This design was run with modified .lib files in place of the original ASAP7 PDK's. Gate delays, capacitances and power were changed (see the excerpt below), so these are not the results of the original ASAP7. The PDK's .lef, .gds and wire RC files are unchanged.

`src/rtl/stream_demux_1to2.sv`:
```
// Registered 1-to-2 stream demultiplexer. Each beat goes to the channel named by select_i.
// Each channel has its own small in-order FIFO, so a stalled consumer only blocks its own channel.
module stream_demux_1to2 #(
  parameter int size  = 32,
  parameter int DEPTH = 2,
  parameter int CNT_W = 16
) (
  input  logic             clk_i,
  input  logic             rst_i,
  input  logic             valid_i,
  output logic             ready_o,
  input  logic [size-1:0]  data_i,
  input  logic             select_i,
  output logic             valid0_o,
  input  logic             ready0_i,
  output logic [size-1:0]  data0_o,
  output logic             valid1_o,
  input  logic             ready1_i,
  output logic [size-1:0]  data1_o,
  output logic [CNT_W-1:0] count0_o,
  output logic [CNT_W-1:0] count1_o
);

  localparam int AW = $clog2(DEPTH);
  localparam logic [AW:0] OCC_FULL = (AW+1)'(DEPTH);

  logic [1:0]                 full;
  logic [1:0]                 empty;
  logic [1:0]                 push;
  logic [1:0]                 pop;
  logic [1:0]                 cons_ready;
  logic [1:0][size-1:0]       head;
  logic [1:0][CNT_W-1:0]      cnt_all;

  assign cons_ready = {ready1_i, ready0_i};

  // ready_o must not depend on the consumer readies, only on the FIFO state.
  assign ready_o = ~full[select_i];

  for (genvar c = 0; c < 2; c++) begin : g_ch
    logic [size-1:0]  mem [DEPTH];
    logic [AW-1:0]    wr_ptr;
    logic [AW-1:0]    rd_ptr;
    logic [AW:0]      occ;
    logic [CNT_W-1:0] cnt;

    assign full[c]  = (occ == OCC_FULL);
    assign empty[c] = (occ == '0);
    assign push[c]  = valid_i & ~full[c] & (select_i == 1'(c));
    assign pop[c]   = ~empty[c] & cons_ready[c];
    assign head[c]    = mem[rd_ptr];
    assign cnt_all[c] = cnt;

    always_ff @(posedge clk_i or negedge rst_i) begin
      if (!rst_i) begin
        for (int i = 0; i < DEPTH; i++) mem[i] <= '0;
        wr_ptr <= '0;
        rd_ptr <= '0;
        occ    <= '0;
        cnt    <= '0;
      end else begin
        if (push[c]) begin
          mem[wr_ptr] <= data_i;
          wr_ptr      <= wr_ptr + 1'b1;
          cnt         <= cnt + 1'b1;
        end
        if (pop[c]) rd_ptr <= rd_ptr + 1'b1;
        case ({push[c], pop[c]})
          2'b10:   occ <= occ + 1'b1;
          2'b01:   occ <= occ - 1'b1;
          default: occ <= occ;
        endcase
      end
    end
  end

  assign valid0_o = ~empty[0];
  assign valid1_o = ~empty[1];
  assign data0_o  = head[0];
  assign data1_o  = head[1];
  assign count0_o = cnt_all[0];
  assign count1_o = cnt_all[1];

endmodule

```
`config.mk`:
```
export PLATFORM = asap7
export DESIGN_NAME = stream_demux_1to2
export DESIGN_NICKNAME = d
export VERILOG_FILES = /design/src/rtl/stream_demux_1to2.sv
export SDC_FILE = /design/constraint.sdc
export NUM_CORES = 1
export LEC_CHECK = 0
export ABC_AREA = 0
export ABC_CLOCK_PERIOD_IN_PS = 450
export CORE_ASPECT_RATIO = 1.1
export CORE_MARGIN = 1
export CORE_UTILIZATION = 45
export CORNER = TC
export DETAILED_ROUTE_END_ITERATION = 6
export DONT_BUFFER_PORTS = 1
export PLACE_DENSITY_LB_ADDON = 0.12
export SLEW_MARGIN = 20
export SYNTH_ARGS = -nofsm -noshare
export SYNTH_HDL_FRONTEND = slang
export SYNTH_SLANG_ARGS = --single-unit
export TC_NLDM_LIB_FILES = /design/modified/asap7sc7p5t_AO_RVT_TT_nldm_211120.lib /design/modified/asap7sc7p5t_INVBUF_RVT_TT_nldm_220122.lib /design/modified/asap7sc7p5t_OA_RVT_TT_nldm_211120.lib /design/modified/asap7sc7p5t_SIMPLE_RVT_TT_nldm_211120.lib /design/modified/asap7sc7p5t_SEQ_RVT_TT_nldm_220123.lib
```
`constraint.sdc`:
```
# times in ps, capacitances in fF
create_clock -name clk_i -period 450 [get_ports clk_i]
set_clock_uncertainty 15 [all_clocks]
set_input_delay 22.5 -clock clk_i [delete_from_list [all_inputs] [get_ports clk_i]]
set_output_delay 22.5 -clock clk_i [all_outputs]
set_load 0.5 [all_outputs]
```
`asap7_excerpts/config.mk`:
```
# Excerpt of asap7/config.mk
# The design's config.mk overrides what is set with ?=.
export DONT_USE_CELLS          = *x1p*_ASAP7* *xp*_ASAP7*
export DONT_USE_CELLS          += SDF* ICG*
export IO_PLACER_H             ?= M4
export IO_PLACER_V             ?= M5
export MIN_ROUTING_LAYER       ?= M2
export MIN_CLK_ROUTING_LAYER   ?= M4
export MAX_ROUTING_LAYER       ?= M7
```
`asap7_excerpts/tech.lef`:
```
# Excerpt of asap7/lef/asap7_tech_1x_201209.lef
LAYER M2
  TYPE ROUTING ;
  DIRECTION HORIZONTAL ;
  WIDTH 0.018 ;
  PITCH 0.045 0.036 ;
END M2
LAYER M3
  TYPE ROUTING ;
  DIRECTION VERTICAL ;
  PITCH 0.036 ;
  WIDTH 0.018 ;
END M3
LAYER M4
  TYPE ROUTING ;
  DIRECTION HORIZONTAL ;
  PITCH 0.048 ;
  WIDTH 0.024 ;
END M4
LAYER M5
  TYPE ROUTING ;
  DIRECTION VERTICAL ;
  PITCH 0.048 ;
  WIDTH 0.024 ;
END M5
LAYER M6
  TYPE ROUTING ;
  DIRECTION HORIZONTAL ;
  PITCH 0.064 ;
  WIDTH 0.032 ;
END M6
LAYER M7
  TYPE ROUTING ;
  DIRECTION VERTICAL ;
  PITCH 0.064 ;
  WIDTH 0.032 ;
  TYPE ROUTING ;
  DIRECTION VERTICAL ;
END M7
# Excerpt of asap7/lef/asap7sc7p5t_28_R_1x_220121a.lef
SITE asap7sc7p5t
  CLASS CORE ;
  SIZE 0.054 BY 0.270 ;
END asap7sc7p5t
```
`asap7_excerpts/setRC.tcl`:
```
# Excerpt of asap7/setRC.tcl
# kohm/um and fF/um, for estimates until the routed wires are extracted.
set_layer_rc -layer M2 -resistance 4.62311E-02 -capacitance 1.84542E-01
set_layer_rc -layer M3 -resistance 3.63251E-02 -capacitance 1.53955E-01
set_layer_rc -layer M4 -resistance 2.03083E-02 -capacitance 1.89434E-01
set_layer_rc -layer M5 -resistance 1.93005E-02 -capacitance 1.71593E-01
set_layer_rc -layer M6 -resistance 1.18619E-02 -capacitance 1.76146E-01
set_layer_rc -layer M7 -resistance 1.25311E-02 -capacitance 1.47030E-01
set_wire_rc -signal -resistance 3.23151E-02 -capacitance 1.73323E-01
set_wire_rc -clock -resistance 5.13971E-02 -capacitance 1.44549E-01
```
`asap7_excerpts/modified/cells.lib`:
```
/* modified .lib (not the original values) */
/* An excerpt, not the whole library; the values are the modified ones that the flow read. Cells:
   for some kinds of gate, the type with the most total area after synthesis of run 1. It also
   covers part of the worst setup path after layout of run 1. Some of that path's arcs have their
   delay table, with only the index points near the path's slews and loads. Of an arc's conditions,
   only those that set its delay on the path are kept. Further tables are examples, with their first
   few index points only. All files have the units and conditions of the first. Everything else is
   left out. */
/* /design/modified/asap7sc7p5t_AO_RVT_TT_nldm_211120.lib (modified) */
library (asap7sc7p5t_AO_RVT_TT_nldm_211120) {
  delay_model : table_lookup;
  capacitive_load_unit (1,ff);
  leakage_power_unit : "1pW";
  time_unit : "1ps";
  voltage_unit : "1V";
  nom_voltage : 0.7;
  lu_table_template (delay_template_7x7_x1) {
    variable_1 : input_net_transition;
    variable_2 : total_output_net_capacitance;
  }
  cell (AO21x1_ASAP7_75t_R) {
    area : 0.08748;
    pin (Y) {
      direction : output;
      function : "(A1 * A2) + (B)";
      timing () {
        related_pin : "B";
        timing_sense : positive_unate;
        timing_type : combinational;
        when : "(!A1 * A2)";
        cell_fall (delay_template_7x7_x1) {
          index_1 ("5, 10, 20, 40");
          index_2 ("0.72, 1.44, 2.88");
          values ( \
            "12.0698, 13.8395, 16.8942", \
            "12.7939, 14.5637, 17.6166", \
            "14.2781, 16.0362, 19.0941", \
            "16.7862, 18.6036, 21.7111" \
          );
        }
      }
    }
    pin (A1) {
      direction : input;
      capacitance : 0.600507;
      rise_capacitance : 0.600507;
      fall_capacitance : 0.591277;
    }
    pin (A2) {
      direction : input;
      capacitance : 0.615622;
      rise_capacitance : 0.615622;
      fall_capacitance : 0.615179;
    }
    pin (B) {
      direction : input;
      capacitance : 0.616396;
      rise_capacitance : 0.609671;
      fall_capacitance : 0.616396;
    }
  }
  cell (AO21x2_ASAP7_75t_R) {
    area : 0.10206;
    leakage_power () {
      value : 404.9;
    }
    pin (Y) {
      direction : output;
      function : "(A1 * A2) + (B)";
    }
    pin (A1) {
      direction : input;
      capacitance : 0.600846;
      rise_capacitance : 0.600846;
      fall_capacitance : 0.592667;
    }
    pin (A2) {
      direction : input;
      capacitance : 0.617544;
      rise_capacitance : 0.617544;
      fall_capacitance : 0.61711;
    }
    pin (B) {
      direction : input;
      capacitance : 0.618242;
      rise_capacitance : 0.610422;
      fall_capacitance : 0.618242;
    }
  }
}
/* /design/modified/asap7sc7p5t_INVBUF_RVT_TT_nldm_220122.lib (modified) */
library (asap7sc7p5t_INVBUF_RVT_TT_nldm_211120) {
  lu_table_template (delay_template_7x7_x1) {
    variable_1 : input_net_transition;
    variable_2 : total_output_net_capacitance;
  }
  cell (BUFx12f_ASAP7_75t_R) {
    area : 0.26244;
    leakage_power () {
      value : 1948.14;
    }
    pin (Y) {
      direction : output;
      function : "A";
    }
    pin (A) {
      direction : input;
      capacitance : 1.80402;
      rise_capacitance : 1.80402;
      fall_capacitance : 1.80289;
    }
  }
  cell (BUFx6f_ASAP7_75t_R) {
    area : 0.1458;
    pin (Y) {
      direction : output;
      function : "A";
      timing () {
        related_pin : "A";
        timing_sense : positive_unate;
        timing_type : combinational;
        cell_rise (delay_template_7x7_x1) {
          index_1 ("80, 160");
          index_2 ("23.04, 46.08");
          values ( \
            "40.4165, 53.9133", \
            "48.6348, 62.0675" \
          );
        }
      }
    }
    pin (A) {
      direction : input;
      capacitance : 0.92621;
      rise_capacitance : 0.925301;
      fall_capacitance : 0.92621;
    }
  }
  cell (INVx1_ASAP7_75t_R) {
    area : 0.04374;
    leakage_power () {
      value : 122.27;
    }
    pin (Y) {
      direction : output;
      function : "!A";
      timing () {
        related_pin : "A";
        timing_sense : negative_unate;
        timing_type : combinational;
        cell_rise (delay_template_7x7_x1) {
          index_1 ("20, 40, 80");
          index_2 ("0.72, 1.44, 2.88, 5.76");
          values ( \
            "6.1444, 8.09236, 11.2172, 17.2025", \
            "8.31565, 10.9703, 14.9651, 21.1798", \
            "11.1744, 14.9053, 20.5326, 28.7894" \
          );
        }
      }
    }
    pin (A) {
      direction : input;
      capacitance : 0.60133;
      rise_capacitance : 0.60133;
      fall_capacitance : 0.601058;
    }
  }
}
/* /design/modified/asap7sc7p5t_OA_RVT_TT_nldm_211120.lib (modified) */
library (asap7sc7p5t_OA_RVT_TT_nldm_211120) {
  lu_table_template (delay_template_7x7_x1) {
    variable_1 : input_net_transition;
    variable_2 : total_output_net_capacitance;
  }
  power_lut_template (power_template_7x7_x1) {
    variable_1 : input_transition_time;
    variable_2 : total_output_net_capacitance;
  }
  cell (OA211x2_ASAP7_75t_R) {
    area : 0.11664;
    pin (Y) {
      direction : output;
      function : "(A1 * B * C) + (A2 * B * C)";
      timing () {
        related_pin : "A2";
        timing_sense : positive_unate;
        timing_type : combinational;
        cell_rise (delay_template_7x7_x1) {
          index_1 ("10, 20, 40");
          index_2 ("1.44, 2.88, 5.76, 11.52");
          values ( \
            "26.4047, 30.4598, 37.2192, 49.1771", \
            "29.3908, 33.4763, 40.2285, 52.2006", \
            "34.896, 38.9268, 45.6959, 57.665" \
          );
        }
      }
    }
    pin (A1) {
      direction : input;
      capacitance : 0.453926;
      rise_capacitance : 0.449304;
      fall_capacitance : 0.453926;
    }
    pin (A2) {
      direction : input;
      capacitance : 0.480724;
      rise_capacitance : 0.480485;
      fall_capacitance : 0.480724;
    }
    pin (B) {
      direction : input;
      capacitance : 0.366245;
      rise_capacitance : 0.366245;
      fall_capacitance : 0.360421;
    }
    pin (C) {
      direction : input;
      capacitance : 0.376142;
      rise_capacitance : 0.376142;
      fall_capacitance : 0.368146;
    }
  }
  cell (OA21x2_ASAP7_75t_R) {
    area : 0.10206;
    leakage_power () {
      value : 304.076;
    }
    pin (Y) {
      direction : output;
      function : "(A1 * B) + (A2 * B)";
      internal_power () {
        related_pin : "B";
        when : "(!A1 * A2)";
        rise_power (power_template_7x7_x1) {
          index_1 ("5, 10, 20");
          index_2 ("1.44, 2.88, 5.76");
          values ( \
            "0.200809, 0.210513, 0.220359", \
            "0.196528, 0.20594, 0.216037", \
            "0.19169, 0.196048, 0.207014" \
          );
        }
      }
    }
    pin (A1) {
      direction : input;
      capacitance : 0.515856;
      rise_capacitance : 0.508845;
      fall_capacitance : 0.515856;
    }
    pin (A2) {
      direction : input;
      capacitance : 0.543949;
      rise_capacitance : 0.543049;
      fall_capacitance : 0.543949;
    }
    pin (B) {
      direction : input;
      capacitance : 0.532568;
      rise_capacitance : 0.532568;
      fall_capacitance : 0.525553;
    }
  }
}
/* /design/modified/asap7sc7p5t_SIMPLE_RVT_TT_nldm_211120.lib (modified) */
library (asap7sc7p5t_SIMPLE_RVT_TT_nldm_211120) {
  lu_table_template (delay_template_7x7_x1) {
    variable_1 : input_net_transition;
    variable_2 : total_output_net_capacitance;
  }
  power_lut_template (power_template_7x7_x1) {
    variable_1 : input_transition_time;
    variable_2 : total_output_net_capacitance;
  }
  cell (AND2x2_ASAP7_75t_R) {
    area : 0.08748;
    leakage_power () {
      value : 383.452;
    }
    pin (Y) {
      direction : output;
      function : "(A * B)";
      timing () {
        related_pin : "B";
        timing_sense : positive_unate;
        timing_type : combinational;
        cell_rise (delay_template_7x7_x1) {
          index_1 ("10, 20, 40");
          index_2 ("23.04, 46.08");
          values ( \
            "45.2409, 76.7956", \
            "47.3772, 78.8932", \
            "50.9793, 82.4888" \
          );
        }
      }
    }
    pin (A) {
      direction : input;
      capacitance : 0.512326;
      rise_capacitance : 0.512326;
      fall_capacitance : 0.498309;
    }
    pin (B) {
      direction : input;
      capacitance : 0.557901;
      rise_capacitance : 0.557586;
      fall_capacitance : 0.557901;
    }
  }
  cell (NAND2x1_ASAP7_75t_R) {
    area : 0.08748;
    leakage_power () {
      value : 167.873;
    }
    pin (Y) {
      direction : output;
      function : "(!A) + (!B)";
      timing () {
        related_pin : "A";
        timing_sense : negative_unate;
        timing_type : combinational;
        cell_rise (delay_template_7x7_x1) {
          index_1 ("5, 10, 20");
          index_2 ("0.72, 1.44");
          values ( \
            "5.49986, 7.07089", \
            "6.40902, 8.03162", \
            "8.34787, 9.93989" \
          );
        }
      }
      internal_power () {
        related_pin : "B";
        rise_power (power_template_7x7_x1) {
          index_1 ("5, 10, 20");
          index_2 ("0.72, 1.44, 2.88");
          values ( \
            "0.230735, 0.239914, 0.247347", \
            "0.221658, 0.228849, 0.237167", \
            "0.212678, 0.21815, 0.226438" \
          );
        }
      }
    }
    pin (A) {
      direction : input;
      capacitance : 1.02979;
      rise_capacitance : 1.02979;
      fall_capacitance : 0.99213;
    }
    pin (B) {
      direction : input;
      capacitance : 1.02994;
      rise_capacitance : 1.0284;
      fall_capacitance : 1.02994;
    }
  }
  cell (NOR2x1_ASAP7_75t_R) {
    area : 0.08748;
    leakage_power () {
      value : 181.359;
    }
    pin (Y) {
      direction : output;
      function : "(!A * !B)";
      timing () {
        related_pin : "B";
        timing_sense : negative_unate;
        timing_type : combinational;
        cell_fall (delay_template_7x7_x1) {
          index_1 ("40, 80, 160");
          index_2 ("0.72, 1.44");
          values ( \
            "12.5282, 16.051", \
            "16.5545, 21.2876", \
            "22.1197, 28.5781" \
          );
        }
      }
    }
    pin (A) {
      direction : input;
      capacitance : 1.11151;
      rise_capacitance : 1.06975;
      fall_capacitance : 1.11151;
    }
    pin (B) {
      direction : input;
      capacitance : 1.12907;
      rise_capacitance : 1.12907;
      fall_capacitance : 1.12633;
    }
  }
  cell (OR3x1_ASAP7_75t_R) {
    area : 0.08748;
    leakage_power () {
      value : 162.01;
    }
    pin (Y) {
      direction : output;
      function : "(A) + (B) + (C)";
      timing () {
        related_pin : "A";
        timing_sense : positive_unate;
        timing_type : combinational;
        cell_rise (delay_template_7x7_x1) {
          index_1 ("5, 10, 20");
          index_2 ("0.72, 1.44, 2.88");
          values ( \
            "7.84977, 9.65535, 13.0866", \
            "8.83844, 10.6406, 14.0773", \
            "10.5347, 12.3412, 15.7817" \
          );
        }
      }
    }
    pin (A) {
      direction : input;
      capacitance : 0.561934;
      rise_capacitance : 0.561934;
      fall_capacitance : 0.559941;
    }
    pin (B) {
      direction : input;
      capacitance : 0.525409;
      rise_capacitance : 0.514656;
      fall_capacitance : 0.525409;
    }
    pin (C) {
      direction : input;
      capacitance : 0.525681;
      rise_capacitance : 0.513924;
      fall_capacitance : 0.525681;
    }
  }
  cell (TIEHIx1_ASAP7_75t_R) {
    area : 0.04374;
    leakage_power () {
      value : 1.73613;
    }
    pin (H) {
      direction : output;
      function : "1";
    }
  }
  cell (XNOR2x2_ASAP7_75t_R) {
    area : 0.16038;
    leakage_power () {
      value : 352.44;
    }
    pin (Y) {
      direction : output;
      function : "(A * B) + (!A * !B)";
      timing () {
        related_pin : "A";
        timing_sense : positive_unate;
        timing_type : combinational;
        when : "B";
        cell_rise (delay_template_7x7_x1) {
          index_1 ("5, 10");
          index_2 ("1.44, 2.88, 5.76");
          values ( \
            "14.7471, 17.2359, 21.5099", \
            "15.5247, 18.0131, 22.288" \
          );
        }
      }
    }
    pin (A) {
      direction : input;
      capacitance : 0.758671;
      rise_capacitance : 0.755347;
      fall_capacitance : 0.758671;
    }
    pin (B) {
      direction : input;
      capacitance : 0.733471;
      rise_capacitance : 0.733471;
      fall_capacitance : 0.651901;
    }
  }
}
/* /design/modified/asap7sc7p5t_SEQ_RVT_TT_nldm_220123.lib (modified) */
library (asap7sc7p5t_SEQ_RVT_TT_nldm_220123) {
  lu_table_template (delay_template_7x7) {
    variable_1 : input_net_transition;
    variable_2 : total_output_net_capacitance;
  }
  power_lut_template (passive_power_template_7x1) {
    variable_1 : input_transition_time;
  }
  cell (DFFASRHQNx1_ASAP7_75t_R) {
    area : 0.37908;
    leakage_power () {
      value : 444.375;
    }
    pin (QN) {
      direction : output;
      function : "IQN";
      timing () {
        related_pin : "CLK";
        timing_sense : non_unate;
        timing_type : rising_edge;
        cell_fall (delay_template_7x7) {
          index_1 ("5, 10, 20, 40");
          index_2 ("2.88, 5.76");
          values ( \
            "45.7069, 54.8388", \
            "46.8829, 56.0147", \
            "49.1682, 58.3016", \
            "53.0223, 62.1584" \
          );
        }
      }
    }
    pin (CLK) {
      direction : input;
      capacitance : 0.486044;
      rise_capacitance : 0.486044;
      fall_capacitance : 0.484151;
      internal_power () {
        when : "(!D * !RESETN * !SETN * !QN)";
        rise_power (passive_power_template_7x1) {
          index_1 ("5, 10");
          values ( \
            "0.178899, 0.176952" \
          );
        }
      }
    }
    pin (D) {
      direction : input;
      capacitance : 0.589763;
      rise_capacitance : 0.589763;
      fall_capacitance : 0.586693;
    }
    pin (RESETN) {
      direction : input;
      capacitance : 0.776779;
      rise_capacitance : 0.776779;
      fall_capacitance : 0.77419;
    }
    pin (SETN) {
      direction : input;
      capacitance : 1.13342;
      rise_capacitance : 1.1311;
      fall_capacitance : 1.13342;
    }
    ff (IQN,IQNN) {
      clear : "!SETN";
      clocked_on : "CLK";
      next_state : "!D";
      preset : "!RESETN";
    }
  }
}
```
# results with the modified .lib
# Cells and area after synthesis of run 1, for the excerpt's cell types
[synth_cells_by_type]
columns = ["cell_type", "n", "total_area_um2"]
rows = [
  ["DFFASRHQNx1", 168, 63.685],
  ["OA21x2", 96, 9.798],
  ["NAND2x1", 100, 8.748],
  ["NOR2x1", 100, 8.748],
  ["AO21x2", 67, 6.838],
  ["XNOR2x2", 37, 5.934],
  ["INVx1", 102, 4.461],
  ["BUFx12f", 12, 3.149],
  ["AO21x1", 30, 2.624],
  ["BUFx6f", 11, 1.604],
  ["OR3x1", 17, 1.487],
  ["AND2x2", 8, 0.700],
  ["OA211x2", 3, 0.350],
  ["TIEHIx1", 1, 0.044],
  ["other types (12)", 53, 5.293],
  ["total", 805, 123.463],
]

# Cell delays on the worst setup path of the routed design of run 1
# Loads are pin plus wire capacitance. Wire resistance can move a delay away from a plain table lookup.
[layout_path_start]
path_kind = "register -> register"
launch_clk_at_ps = 67.2
[layout_path_arcs]
columns = ["cell_type", "pins", "edge_in_out", "wire_delay_in_ps", "input_slew_ps", "load_fF", "arc_delay_ps"]
rows = [
  ["DFFASRHQNx1", "CLK to QN", "rise to fall", 0.0, 15.5, 4.66, 53.6],
  ["INVx1", "A to Y", "fall to rise", 0.4, 35.8, 1.91, 11.6],
  ["OA211x2", "A2 to Y", "rise to rise", 0.1, 13.9, 3.98, 34.1],
  ["AND2x2", "B to Y", "rise to rise", 0.3, 25.6, 39.86, 64.4],
  ["BUFx6f", "A to Y", "rise to rise", 7.5, 138.1, 25.73, 43.1],
  ["NOR2x1", "B to Y", "rise to fall", 10.8, 53.3, 0.71, 13.8],
  ["AO21x1", "B to Y", "fall to fall", 0.1, 13.9, 0.61, 13.1],
  ["BUFx2", "A to Y", "fall to fall", 0.1, 5.8, 0.82, 15.1],
]
[layout_capture]
t_arrival_ps = 335.2
required_ps = 495.6
slack_ps = 160.4

# results with the modified .lib
==> results by group, run 1 <==
Synthesis
  – Syn_area_per_cell: 0.153 µm²
  – Sequential-to-total area share from yosys stat: 51.6%
  – Distinct cells, synth: 26
  – Cell Area, Synth: 123 µm²
  – Synth Warn #: 1
  – Post-Synthesis Cells: 805
  – #FFs+latches synth: 168

Floorplanning
  – Num rows: 64
  – Die Ht: 19.4 µm
  – Top-Level Pins: 137
  – CORE AREA: 272 µm²
  – Die area: 345 µm²
  – Initial Utilization: 45.5%
  – Die W: 17.8 µm

Detailed routing
  – M2 Routed Length: 877 µm
  – Vias per cell: 6.00
  – Routed M3 length: 1.10 mm
  – Routed Antenna Nets: 0
  – First-pass DRT Iterations: 4
  – Top routing layer in use: M5
  – Routed vias: 7879
  – DR DRC count: 0
  – Routed WL per cell: 1.70 µm
  – Iteration-0 DRC Markers: 143
  – M4 WL post-DR: 189 µm
  – Routed WL: 2.24 mm

Pwr
  – Worst IR Drop VDD: 0.00405 V
  – Overall Power: 2040 µW
  – Leak: 0.187 µW
  – Power per cell area: 13500 mW/mm²

Clock network
  – Post-CTS Setup Inserts: 0
  – Clock Tree Root: BUFx4
  – Total CTS buffers: 17
  – CTS max path bufs: 2
  – Clk pin slew, worst setup/hold paths: 16 ps
  – CTS Hold Bufs: 218
  – Sink Count: 168
  – H-tree Lvls: 4
  – Skew-Pair Late Insertion Delay: 69 ps
  – CTS tree: built

Worst setup path
  – CP peak stage delay: 64 ps
  – Crit path capture type: flip-flop
  – Bufs and invs on worst path: 3
  – Crit path max fanout: 39
  – Cells on worst reg2reg path: 7
  – Reg2Reg Capture Point: g_ch[0].mem[36]
  – CP startpoint kind: flip-flop
  – Critical-path cell list: INVx1, OA211x2, AND2x2, BUFx6f, NOR2x1, AO21x1, BUFx2
  – FF-to-FF setup slack: 160 ps
  – Req. time, crit path: 496 ps
  – Top delay family on crit path: simple AND/OR/NAND/NOR gates
  – Worst Path Arrival: 335 ps
  – Worst reg2reg path startpoint: g_ch[0].occ[0]
  – Worst Setup EP: g_ch[0].mem[36]
  – Critical path class: flip-flop to flip-flop
  – Crit path from: g_ch[0].occ[0]
  – Logic depth of the worst path, buffers included: 7
  – Slowest cell on crit path: AND2x2

STA
  – Measured slew at the worst slew-check pin: 194 ps
  – Slew Viols, Final: 0
  – RSZ-0062 raised after global routing: false
  – Setup Viol. Count Final: 0
  – Max Freq: 3450 MHz
  – Min Tclk post-route: 290 ps
  – Final setup margin: 160 ps
  – Slew headroom: 39.3%
  – Fin crit share: 64.4%
  – Setup Total Neg Slack: 0 ps
  – Fin. Hold Viols: 0

Cells and area
  – Layout area overhead: 22.5%
  – Commonest non-fill, non-tap cells in the layout: 223 x BUFx2, 168 x DFFASRHQNx1, 168 x TIEHIx1, 102 x INVx1
  – Final nets: 1210
  – # diodes: 0
  – Fill cell count: 1549
  – Layout cell share with drive strength beyond 1: 40.6%
  – Commonest non-fill, non-tap cell in the layout: BUFx2

Global routing
  – Largest net degree at the start of global routing: 135
  – Overall Global Routing Usage: 8.13%
  – Vias in the first global route: 7568
  – First-pass GRT wire length: 3.64 mm
  – Aggregate global routing overflow: 0

Placed design
  – PortBufs: 0
  – Pre-CTS setup slack: 184 ps
  – Detail Placement HPWL: 1.37 mm
  – Placer Congestion: 0.530

Job
  – MaxCap Viol Count: 0

Outcome
  – Outcome: complete, no violations

Hold path
  – Min-delay worst type: primary input to flip-flop
[how the worst min path moves through the flow]
stage	start	end	slack [ps]	cells after the start
6_report	data_i[14]	g_ch[1].mem[46]	4	5
5_1_grt	data_i[6]	g_ch[1].mem[38]	0.09	5
4_1_cts	ready0_i	g_ch[0].occ[1]	-1	4
3_5_place_dp	rst_i	g_ch[1].mem[13]	-2	0
3_3_place_gp	rst_i	g_ch[1].mem[15]	-0.4	0
2_1_floorplan	rst_i	count0_o[0]	-7	0
[Yosys cell counts (all sizes together)]
| cell | n | share of area (%) |
|---|---|---|
| AND2 | 10 | 0.80 |
| AND3 | 2 | 0.14 |
| AO21 | 97 | 7.7 |
| AO211 | 2 | 0.38 |
| BUF | 49 | 5.6 |
| DFFASRHQN | 168 | 52 |
| INV | 103 | 3.7 |
| NAND2 | 100 | 7.1 |
| NOR2 | 100 | 7.1 |
| OA21 | 96 | 7.9 |
| OA211 | 3 | 0.28 |
| OAI21 | 5 | 0.47 |
| OR2 | 2 | 0.14 |
| OR3 | 17 | 1.2 |
| OR4 | 10 | 0.84 |
| OR5 | 3 | 0.28 |
| TIEHI | 1 | 0.035 |
| XNOR2 | 37 | 4.8 |
[registers in the layout (all words and copies together), names as in the netlist]
register,cells
count1_o,16
g_ch.occ,4
g_ch.wr_ptr,2
g_ch.mem,128
count0_o,16
g_ch.rd_ptr,2
[per-layer routing]
metal / track usage, % / up-vias
M1: - / 3095
M2: 17.8 / 4357
M3: 16.9 / 337
M4: 3.14 / 90
M5: 1.93 / 0
M6: 0 / 0
M7: 0 / -
[report_power, final]
part	switching, µW	internal, µW	leakage, µW
Sequential	176	485	0.0453
Combinational	392	572	0.122
Clock	186	229	0.0193
Total	754	1290	0.187
[kinds of logic (layout without fill, tap and decap cells)]
logic type | Yosys count | in the layout | synth area share [%]
flip-flops | 168 | 168 | 51.6
XOR/XNOR | 37 | 37 | 4.81
AND/OR/NAND/NOR | 244 | 244 | 17.6
buffers and inverters | 152 | 365 | 9.26
other | 1 | 168 | 0.0354
AO/OA/AOI/OAI | 203 | 203 | 16.7
[through the flow]
step	cells	hold WS (ps)	area (µm²)	utilization [%]
3_5_place_dp	1056	-2.15	128	47.2
2_1_floorplan	972	-6.89	131	-
4_1_cts	1306	-1.12	151	55.4
3_3_place_gp	1056	-0.423	128	47.2
5_1_grt	1313	0.0891	151	55.7
6_report	1313	3.57	151	55.7
[worst reg2reg max path: stages (launching register included)]
cell and delay, ps:
DFFASRHQNx1 54, INVx1 12, OA211x2 34, AND2x2 65
BUFx6f 51, NOR2x1 25, AO21x1 13, BUFx2 15
[cell type report]
type	count	area, µm²	area share (%)
clock buffers	19	4.24	2.80
clock inverters	13	2.17	1.44
inverters	103	4.53	3.00
multi-input cells	484	48.3	31.9
flip-flops and latches	168	63.7	42.1
well taps	128	3.73	2.47
tie cells	168	7.35	4.86
repair buffers	230	17.2	11.4
Power figures use the tool's default switching activity.
==> run 2, diff against run 1 <==
--- a/config.mk
+++ b/config.mk
@@ -5,8 +5,8 @@
 export SDC_FILE = /design/constraint.sdc
 export NUM_CORES = 1
 export LEC_CHECK = 0
-export ABC_AREA = 0
-export ABC_CLOCK_PERIOD_IN_PS = 450
+export ABC_AREA = 1
+export ABC_CLOCK_PERIOD_IN_PS = 260
 export CORE_ASPECT_RATIO = 1.1
 export CORE_MARGIN = 1
 export CORE_UTILIZATION = 45
==> constraint.sdc (replaced) <==
# times in ps, capacitances in fF
create_clock -name clk_i -period 260 [get_ports clk_i]
set_clock_uncertainty 15 [all_clocks]
set_input_delay 13 -clock clk_i [delete_from_list [all_inputs] [get_ports clk_i]]
set_output_delay 13 -clock clk_i [all_outputs]
set_load 0.5 [all_outputs]
# results with the modified .lib
==> run 2 against run 1 <==
Effect of this change:
- global-route usage grew 1.0 points
- maximum frequency grew 18%
- count of clock-buffer cells in the layout grew 6
- synthesized area grew 1.2%
- register-to-register slack lost 150 ps
- wire length grew 16%
- critical path depth rose by 1
- highest routed layer unchanged
==> results by group, run 2 <==
Detailed routing
  – Routed M3 length: 1.29 mm (+18%)
  – M4 WL post-DR: 223 µm (+18%)
  – Iteration-0 DRC Markers: 123 (-14%)
  – Routed WL: 2.61 mm (+16%)
  – First-pass DRT Iterations: 3 (-1)
  – Routed WL per cell: 1.83 µm (+7.6%)
  – Vias per cell: 6.17 (+2.7%)
  – DR DRC count: 0 (unchanged)
  – M2 Routed Length: 1.01 mm (+16%)
  – Routed vias: 8761 (+11%)
  – Routed Antenna Nets: 0 (unchanged)

Hold path
  – Min-delay src: data_i[10]
  – WHS Endpoint: g_ch[1].mem[10]
  – Cells on Worst Hold Path: 5 (unchanged)
  – Min-delay worst type: primary input to flip-flop

Worst setup path
  – FF-to-FF setup slack: 14 ps (-146 ps)
  – Worst reg2reg path startpoint: g_ch[1].occ[0]
  – Reg2Reg Capture Point: g_ch[1].mem[17]
  – Critical path class: flip-flop to flip-flop
  – Crit path max fanout: 21 (-46%)
  – CP startpoint kind: flip-flop
  – Cells on worst reg2reg path: 8 (+1)
  – Crit path capture type: flip-flop
  – Worst Path Arrival: 284 ps (-51 ps)
  – Req. time, crit path: 298 ps (-198 ps)

STA
  – Fin crit share: 94.5% (+30 points)
  – Slew headroom: 33.4% (-5.9 points)
  – Slew Viols, Final: 0 (unchanged)
  – Min Hold Slack: 2.74 ps (-0.829 ps)
  – Min Tclk post-route: 246 ps (-43.8 ps)
  – Fin. Hold Viols: 0 (unchanged)
  – Measured slew at the worst slew-check pin: 213 ps (+18.9 ps)
  – Setup Viol. Count Final: 0 (unchanged)
  – RSZ-0062 raised after global routing: false
  – Setup Total Neg Slack: 0 ps (unchanged)
  – Max Freq: 4070 MHz (+18%)

Synthesis
  – Async S/R FF share, synth: 100% (unchanged)
  – Main combinational cell family by area after synthesis: simple AND/OR/NAND/NOR gates
  – #FFs+latches synth: 168 (unchanged)
  – Main synth FF type: DFFASRHQNx1
  – Distinct cells, synth: 27 (+3.8%)
  – Compound-Gate Fraction of Synth Area: 15.5% (-1.2 points)
  – Top cells by area, synth: DFFASRHQNx1 51%, AO21x1 9.0%, NAND2x1 6.8%, NOR2x1 6.0%, OA21x2 5.4%
  – Area share of the largest cell type after synthesis: 51.0% (-0.59 points)
  – Most frequent cells after synthesis: 168 x DFFASRHQNx1, 129 x AO21x1, 115 x INVx1
  – Adder-cell share of the synthesized area: 0% (unchanged)
  – Sequential-to-total area share from yosys stat: 51.0% (-0.59 points)
  – Area leader, netlist: DFFASRHQNx1
  – Synth Warn #: 1 (unchanged)
  – Simple-Gate Fraction of Synth Area: 20.5% (+2.9 points)
  – Cell Area, Synth: 125 µm² (+1.2%)
  – Top-count cell post-synth: DFFASRHQNx1
  – Xor-xnor portion of the synthesized cell area: 4.11% (-0.70 points)
  – Post-Synthesis Cells: 852 (+5.8%)
  – Syn_area_per_cell: 0.147 µm² (-4.4%)

Floorplanning
  – Top-Level Pins: 137 (unchanged)
  – Initial Utilization: 45.7% (+0.21 points)
  – Num rows: 64 (unchanged)
  – Die area: 348 µm² (+1.0%)
  – Die W: 17.9 µm (+0.51%)
  – CORE AREA: 273 µm² (+0.69%)
  – Die Ht: 19.5 µm (+0.52%)

Cells and area
  – Final nets: 1318 (+8.9%)
  – Finished Cell Area: 159 µm² (+5.1%)
  – Commonest non-fill, non-tap cells in the layout: 263 x BUFx2, 168 x DFFASRHQNx1, 168 x TIEHIx1, 129 x AO21x1, 115 x INVx1
  – Cell Count, Final, Fillers Out: 1421 (+8.2%)
  – Largest register FFs: 128 (unchanged)
  – Largest reg by FF count: g_ch.mem
  – Layout cell share with drive strength beyond 1: 35.6% (-5.0 points)
  – Layout area overhead: 27.3%
  – Register area: 63.7 µm² (unchanged)
  – Fill cell count: 1495 (-3.5%)
  – Commonest non-fill, non-tap cell in the layout: BUFx2
  – Multi-input gate area: 50.2 µm² (+3.9%)
  – # diodes: 0 (unchanged)

Placed design
  – Placer Congestion: 0.528 (-0.30%)
  – # placed instances: 1120 (+6.1%)
  – Detail Placement HPWL: 1.61 mm (+18%)
  – Post-DP Area: 132 µm² (+3.4%)
  – PortBufs: 0 (unchanged)

Clock network
  – CTS tree: built
  – Total CTS buffers: 17 (unchanged)
  – Clk pin slew, worst setup/hold paths: 16 ps (about the same)
  – Skew-Pair Late Insertion Delay: 69 ps (about the same)
  – Sink Count: 168 (unchanged)
  – H-tree Lvls: 4 (unchanged)
  – Clock Tree Root: BUFx4
  – CTS max path bufs: 2 (unchanged)

Global routing
  – Overall Global Routing Usage: 9.17% (+1.0 points)
  – First-pass GRT wire length: 4.13 mm (+14%)
  – Vias in the first global route: 8010 (+5.8%)
  – Aggregate global routing overflow: 0 (unchanged)
  – Largest net degree at the start of global routing: 110 (-19%)

Job
  – MaxCap Viol Count: 0 (unchanged)

Pwr
  – Switching power share of the total: 37.7% (+0.77 points)
  – Clock share of power: 22.1% (+1.7 points)
  – Leak: 0.224 µW (+20%)
  – Sw power: 1420 µW (+88%)
  – Combinational Power Share: 48.7% (+1.4 points)
  – Internal cell power: 2350 µW (+82%)
  – Flop pwr share: 29.3% (-3.1 points)
  – Worst IR Drop VDD: 0.00693 V (+71%)
  – Power per cell area: 23700 mW/mm² (+76%)

Outcome
  – Outcome: complete, no violations
-- run 2: cell count changes after synthesis, moves of 6 or more --
cell,before,now
OR4x1,9,3
AOI21x1,0,7
NOR2x1,100,86
XNOR2x2,37,3
AO21x1,30,129
NAND3x1,0,10
INVx1,102,115
XOR2x2,0,29
OR3x1,17,9
AO21x2,67,0
AND2x2,8,33
AND3x1,2,34
OA21x2,96,66
-- run 2: kinds of logic after synthesis --
family                    count (synthesis)
AOI/OAI and AO/OA                       206
and+or+nand+nor                         282
xor gates and xnor gates                 32
other                                     1
DFF                                     168
buffers and inverters                   163
-- run 2: metrics by stage --
stage | power [µW] | util [%] | worst slack (ps)
after floorplan | 2570 | - | 82.8
after global placement | 2690 | 48.4 | 57.1
after detailed placement | 2700 | 48.4 | 56.2
after CTS | 3750 | 57.1 | 8.91
after global routing | 3930 | 58.2 | 6.47
final | 3770 | 58.2 | 14.2
-- run 2: power by group through the flow --
stage / combinational, µW / sequential [µW] / clock (µW)
floorplan: 1490 / 1080 / 0
global placement: 1570 / 1120 / 0
detailed placement: 1580 / 1120 / 0
CTS: 1800 / 1110 / 839
global route: 1940 / 1120 / 863
finish: 1830 / 1100 / 830
-- run 2: metal layers --
layer	vias up	part of all wire, %	track usage, %
M1	3365	-	-
M2	4884	39	21.2
M3	419	50	18.3
M4	93	8.6	3.33
M5	0	2.9	2.19
M6	0	0	0
M7	-	0	0
-- run 2: worst max path at each step --
stage                   start               to  slack [ps]
6_report       g_ch[1].occ[0]  g_ch[1].mem[17]          14
5_1_grt        g_ch[1].occ[0]  g_ch[1].mem[17]           6
4_1_cts        g_ch[0].rd_ptr       data0_o[3]           9
3_5_place_dp   g_ch[1].occ[0]  g_ch[1].mem[17]          56
3_3_place_gp   g_ch[1].occ[0]  g_ch[1].mem[20]          57
2_1_floorplan  g_ch[0].occ[0]   g_ch[0].mem[0]          83
-- run 2: what timing repair did --
| action | CTS | global route |
|---|---|---|
| hold buffers | 231 | 35 |
| setup endpoints to repair | 0 | 5 |
| setup buffers | 0 | 3 |
| endpoints found under the hold margin | 336 | 46 |
-- run 2: final cells by class --
class	count	share of cell area [%]
tie	168	4.62
tap	128	2.35
sequential	168	40.1
timing repair buffer	290	14.1
clock inverter	7	0.385
clock buffer	25	3.71
inverter	115	3.16
multi-input combinational	520	31.6
-- run 2: worst max-delay path, cell delays in order (launching register included) --
cell	delay, ps
DFFASRHQNx1	55
AOI21x1	11
BUFx2	19
NAND2x2	4
BUFx2	22
OR2x2	36
BUFx6f	32
NAND2x1	8
OA21x2	20
==> run 3, diff against run 2 <==
--- a/config.mk
+++ b/config.mk
@@ -13,6 +13,7 @@
 export CORNER = TC
 export DETAILED_ROUTE_END_ITERATION = 6
 export DONT_BUFFER_PORTS = 1
+export MAX_ROUTING_LAYER = M5
 export PLACE_DENSITY_LB_ADDON = 0.12
 export SLEW_MARGIN = 20
 export SYNTH_ARGS = -nofsm -noshare
# results with the modified .lib
==> run 3 against run 2 <==
Effect of this change:
- the flow now finishes with violations (hold timing)
- cell count grew 0.56%
- maximum frequency increased by 0.55%
- global-route usage grew 2.9 points
- clock power fell by 16%
- non-clock buffer count increased by 9
- die area stayed put
- largest cell class unchanged
- largest power group unchanged
- highest routed layer unchanged
==> results by group, run 3 (same netlist as run 2, synthesis figures left out) <==
STA
  – Min Hold Slack: -2.76 ps (-5.50 ps)
  – Measured slew at the worst slew-check pin: 200 ps (-13.0 ps)
  – RSZ-0062 raised after global routing: false
  – Slew headroom: 37.5% (+4.1 points)
  – Min Tclk post-route: 244 ps (-1.34 ps)
  – Fin crit share: 94.0% (-0.52 points)
  – Slew Viols, Final: 0 (unchanged)
  – Setup Viol. Count Final: 0 (unchanged)
  – Setup Total Neg Slack: 0 ps (unchanged)
  – Max Freq: 4090 MHz (+0.55%)
  – Fin. Hold Viols: 7 (+7)

Worst setup path
  – CP startpoint kind: flip-flop
  – Worst Path Arrival: 283 ps (about the same)
  – Req. time, crit path: 299 ps (about the same)
  – Critical path class: flip-flop to flip-flop
  – Crit path max fanout: 21 (unchanged)
  – Crit path capture type: flip-flop

Detailed routing
  – Routed WL: 2.65 mm (+1.7%)
  – Routed vias: 8842 (+0.92%)
  – Routed M3 length: 1.29 mm (about the same)
  – Vias per cell: 6.19 (+0.36%)
  – M4 WL post-DR: 252 µm (+13%)
  – Routed WL per cell: 1.86 µm (+1.2%)
  – Iteration-0 DRC Markers: 190 (+54%)
  – First-pass DRT Iterations: 3 (unchanged)
  – DR DRC count: 0 (unchanged)
  – M2 Routed Length: 1.03 mm (+1.2%)
  – Routed Antenna Nets: 0 (unchanged)

Cells and area
  – Multi-input gate area: 50.2 µm² (unchanged)
  – Largest register FFs: 128 (unchanged)
  – Util after Layout: 58.0% (-0.14 points)
  – Final nets: 1327 (+0.68%)
  – Register area: 63.7 µm² (unchanged)
  – Fill cell count: 1496 (+0.067%)
  – Commonest non-fill, non-tap cells in the layout: 271 x BUFx2, 168 x DFFASRHQNx1, 168 x TIEHIx1, 129 x AO21x1, 115 x INVx1
  – Layout cell share with drive strength beyond 1: 36.0% (+0.40 points)
  – Largest reg by FF count: g_ch.mem
  – # diodes: 0 (unchanged)
  – Commonest non-fill, non-tap cell in the layout: BUFx2
  – Finished Cell Area: 159 µm² (-0.25%)
  – Layout area overhead: 27.0%

Placed design
  – Placer Congestion: 0.566 (+7.1%)
  – Post-DP Area: 132 µm² (about the same)
  – PortBufs: 0 (unchanged)
  – Detail Placement HPWL: 1.61 mm (+0.11%)

Pwr
  – Overall Power: 3670 µW (-2.6%)
  – Leak: 0.221 µW (-1.6%)
  – Power per cell area: 23100 mW/mm² (-2.4%)
  – Worst IR Drop VDD: 0.00706 V (+1.8%)

Outcome
  – Outcome: finished, violations left
  – Failing checks: hold timing

Global routing
  – Largest net degree at the start of global routing: 109 (-0.91%)
  – Aggregate global routing overflow: 0 (unchanged)
  – Overall Global Routing Usage: 12.0% (+2.9 points)
  – First-pass GRT wire length: 4.14 mm (+0.36%)
  – Vias in the first global route: 7969 (-0.51%)

Clock network
  – Skew-Pair Late Insertion Delay: 70 ps (about the same)
  – Total CTS buffers: 17 (unchanged)
  – CTS max path bufs: 2 (unchanged)
  – CTS tree: built
  – H-tree Lvls: 4 (unchanged)
  – Clock Tree Root: BUFx4
  – Clk pin slew, worst setup/hold paths: 15 ps (about the same)
  – Sink Count: 168 (unchanged)

Floorplanning
  – Die area: 348 µm² (unchanged)
  – Die Ht: 19.5 µm (unchanged)
  – Initial Utilization: 45.7% (unchanged)
  – Num rows: 64 (unchanged)
  – CORE AREA: 273 µm² (unchanged)
  – Die W: 17.9 µm (unchanged)
  – Top-Level Pins: 137 (unchanged)

Hold path
  – Min-delay worst type: primary input to async pin

Job
  – MaxCap Viol Count: 0 (unchanged)
## run 3: cell types whose count changed in the layout (fill, tap and decap cells not counted), moves of 2 or more
cell,delta
BUFx2,+8
BUFx24,-4
BUFx5,-3
INVx6,+3
BUFx10,+2
BUFx3,+2
## run 3: power by group
| part | switching (µW) | internal [µW] | total [µW] |
|---|---|---|---|
| clock | 313 | 384 | 697 |
| sequential | 254 | 855 | 1110 |
| combinational | 875 | 984 | 1860 |
| total | 1440 | 2220 | 3670 |
## run 3: path summary, 6_finish.rpt
check / cells after the start / from / slack [ps] / end
max: 8 / g_ch[1].occ[0] / 16 / g_ch[1].mem[17]
min: 5 / rst_i / -3 / count0_o[13]
max reg2reg: 8 / g_ch[1].occ[0] / 16 / g_ch[1].mem[17]
min reg2reg: 1 / count0_o[13] / 22 / count0_o[13]
max in group asynchronous: 5 / rst_i / 163 / g_ch[1].mem[32]
min in group clk_i: 5 / data_i[19] / 2 / g_ch[1].mem[19]
## run 3: final cells by class
cell class                 instances  share of cell area, %
sequential                       168                   40.2
multi-input combinational        520                   31.6
timing repair buffer             299                   14.6
tie                              168                   4.63
inverter                         115                   3.17
clock buffer                      20                   2.66
tap                              128                   2.35
clock inverter                    11                  0.818
## run 3: through the flow
| step | hold WS, ps | std cells | setup slack, ps |
|---|---|---|---|
| after floorplan | -16.4 | 1019 | 82.8 |
| after global placement | -11.7 | 1120 | 58.2 |
| after detailed placement | -12.7 | 1120 | 56.4 |
| after CTS | -57.3 | 1382 | 5.76 |
| after global routing | 0.0700 | 1429 | 7.05 |
| final | -2.76 | 1429 | 15.5 |
## run 3: repair_timing
| action | in CTS | in global routing |
|---|---|---|
| endpoints found under the setup margin | 0 | 1 |
| hold buffers | 231 | 43 |
| hold endpoints to repair | 336 | 68 |
| setup buffers | 0 | 4 |
## run 3: per-layer routing
| metal | vias to the layer above | share of wire (%) | track usage (%) |
|---|---|---|---|
| M1 | 3382 | - | - |
| M2 | 4919 | 39 | 21.5 |
| M5 | 0 | 3.1 | 2.27 |
| M7 | - | 0 | - |
| M4 | 83 | 9.5 | 3.65 |
| M6 | 0 | 0 | - |
| M3 | 458 | 49 | 18.1 |
## run 3: critical path, cell delays in order, from the launching register on
cell and delay, ps:
DFFASRHQNx1 54, AOI21x1 11, BUFx2 18, NAND2x2 4, BUFx2 22, OR2x2 37
BUFx6f 32, NAND2x1 8, OA21x2 21
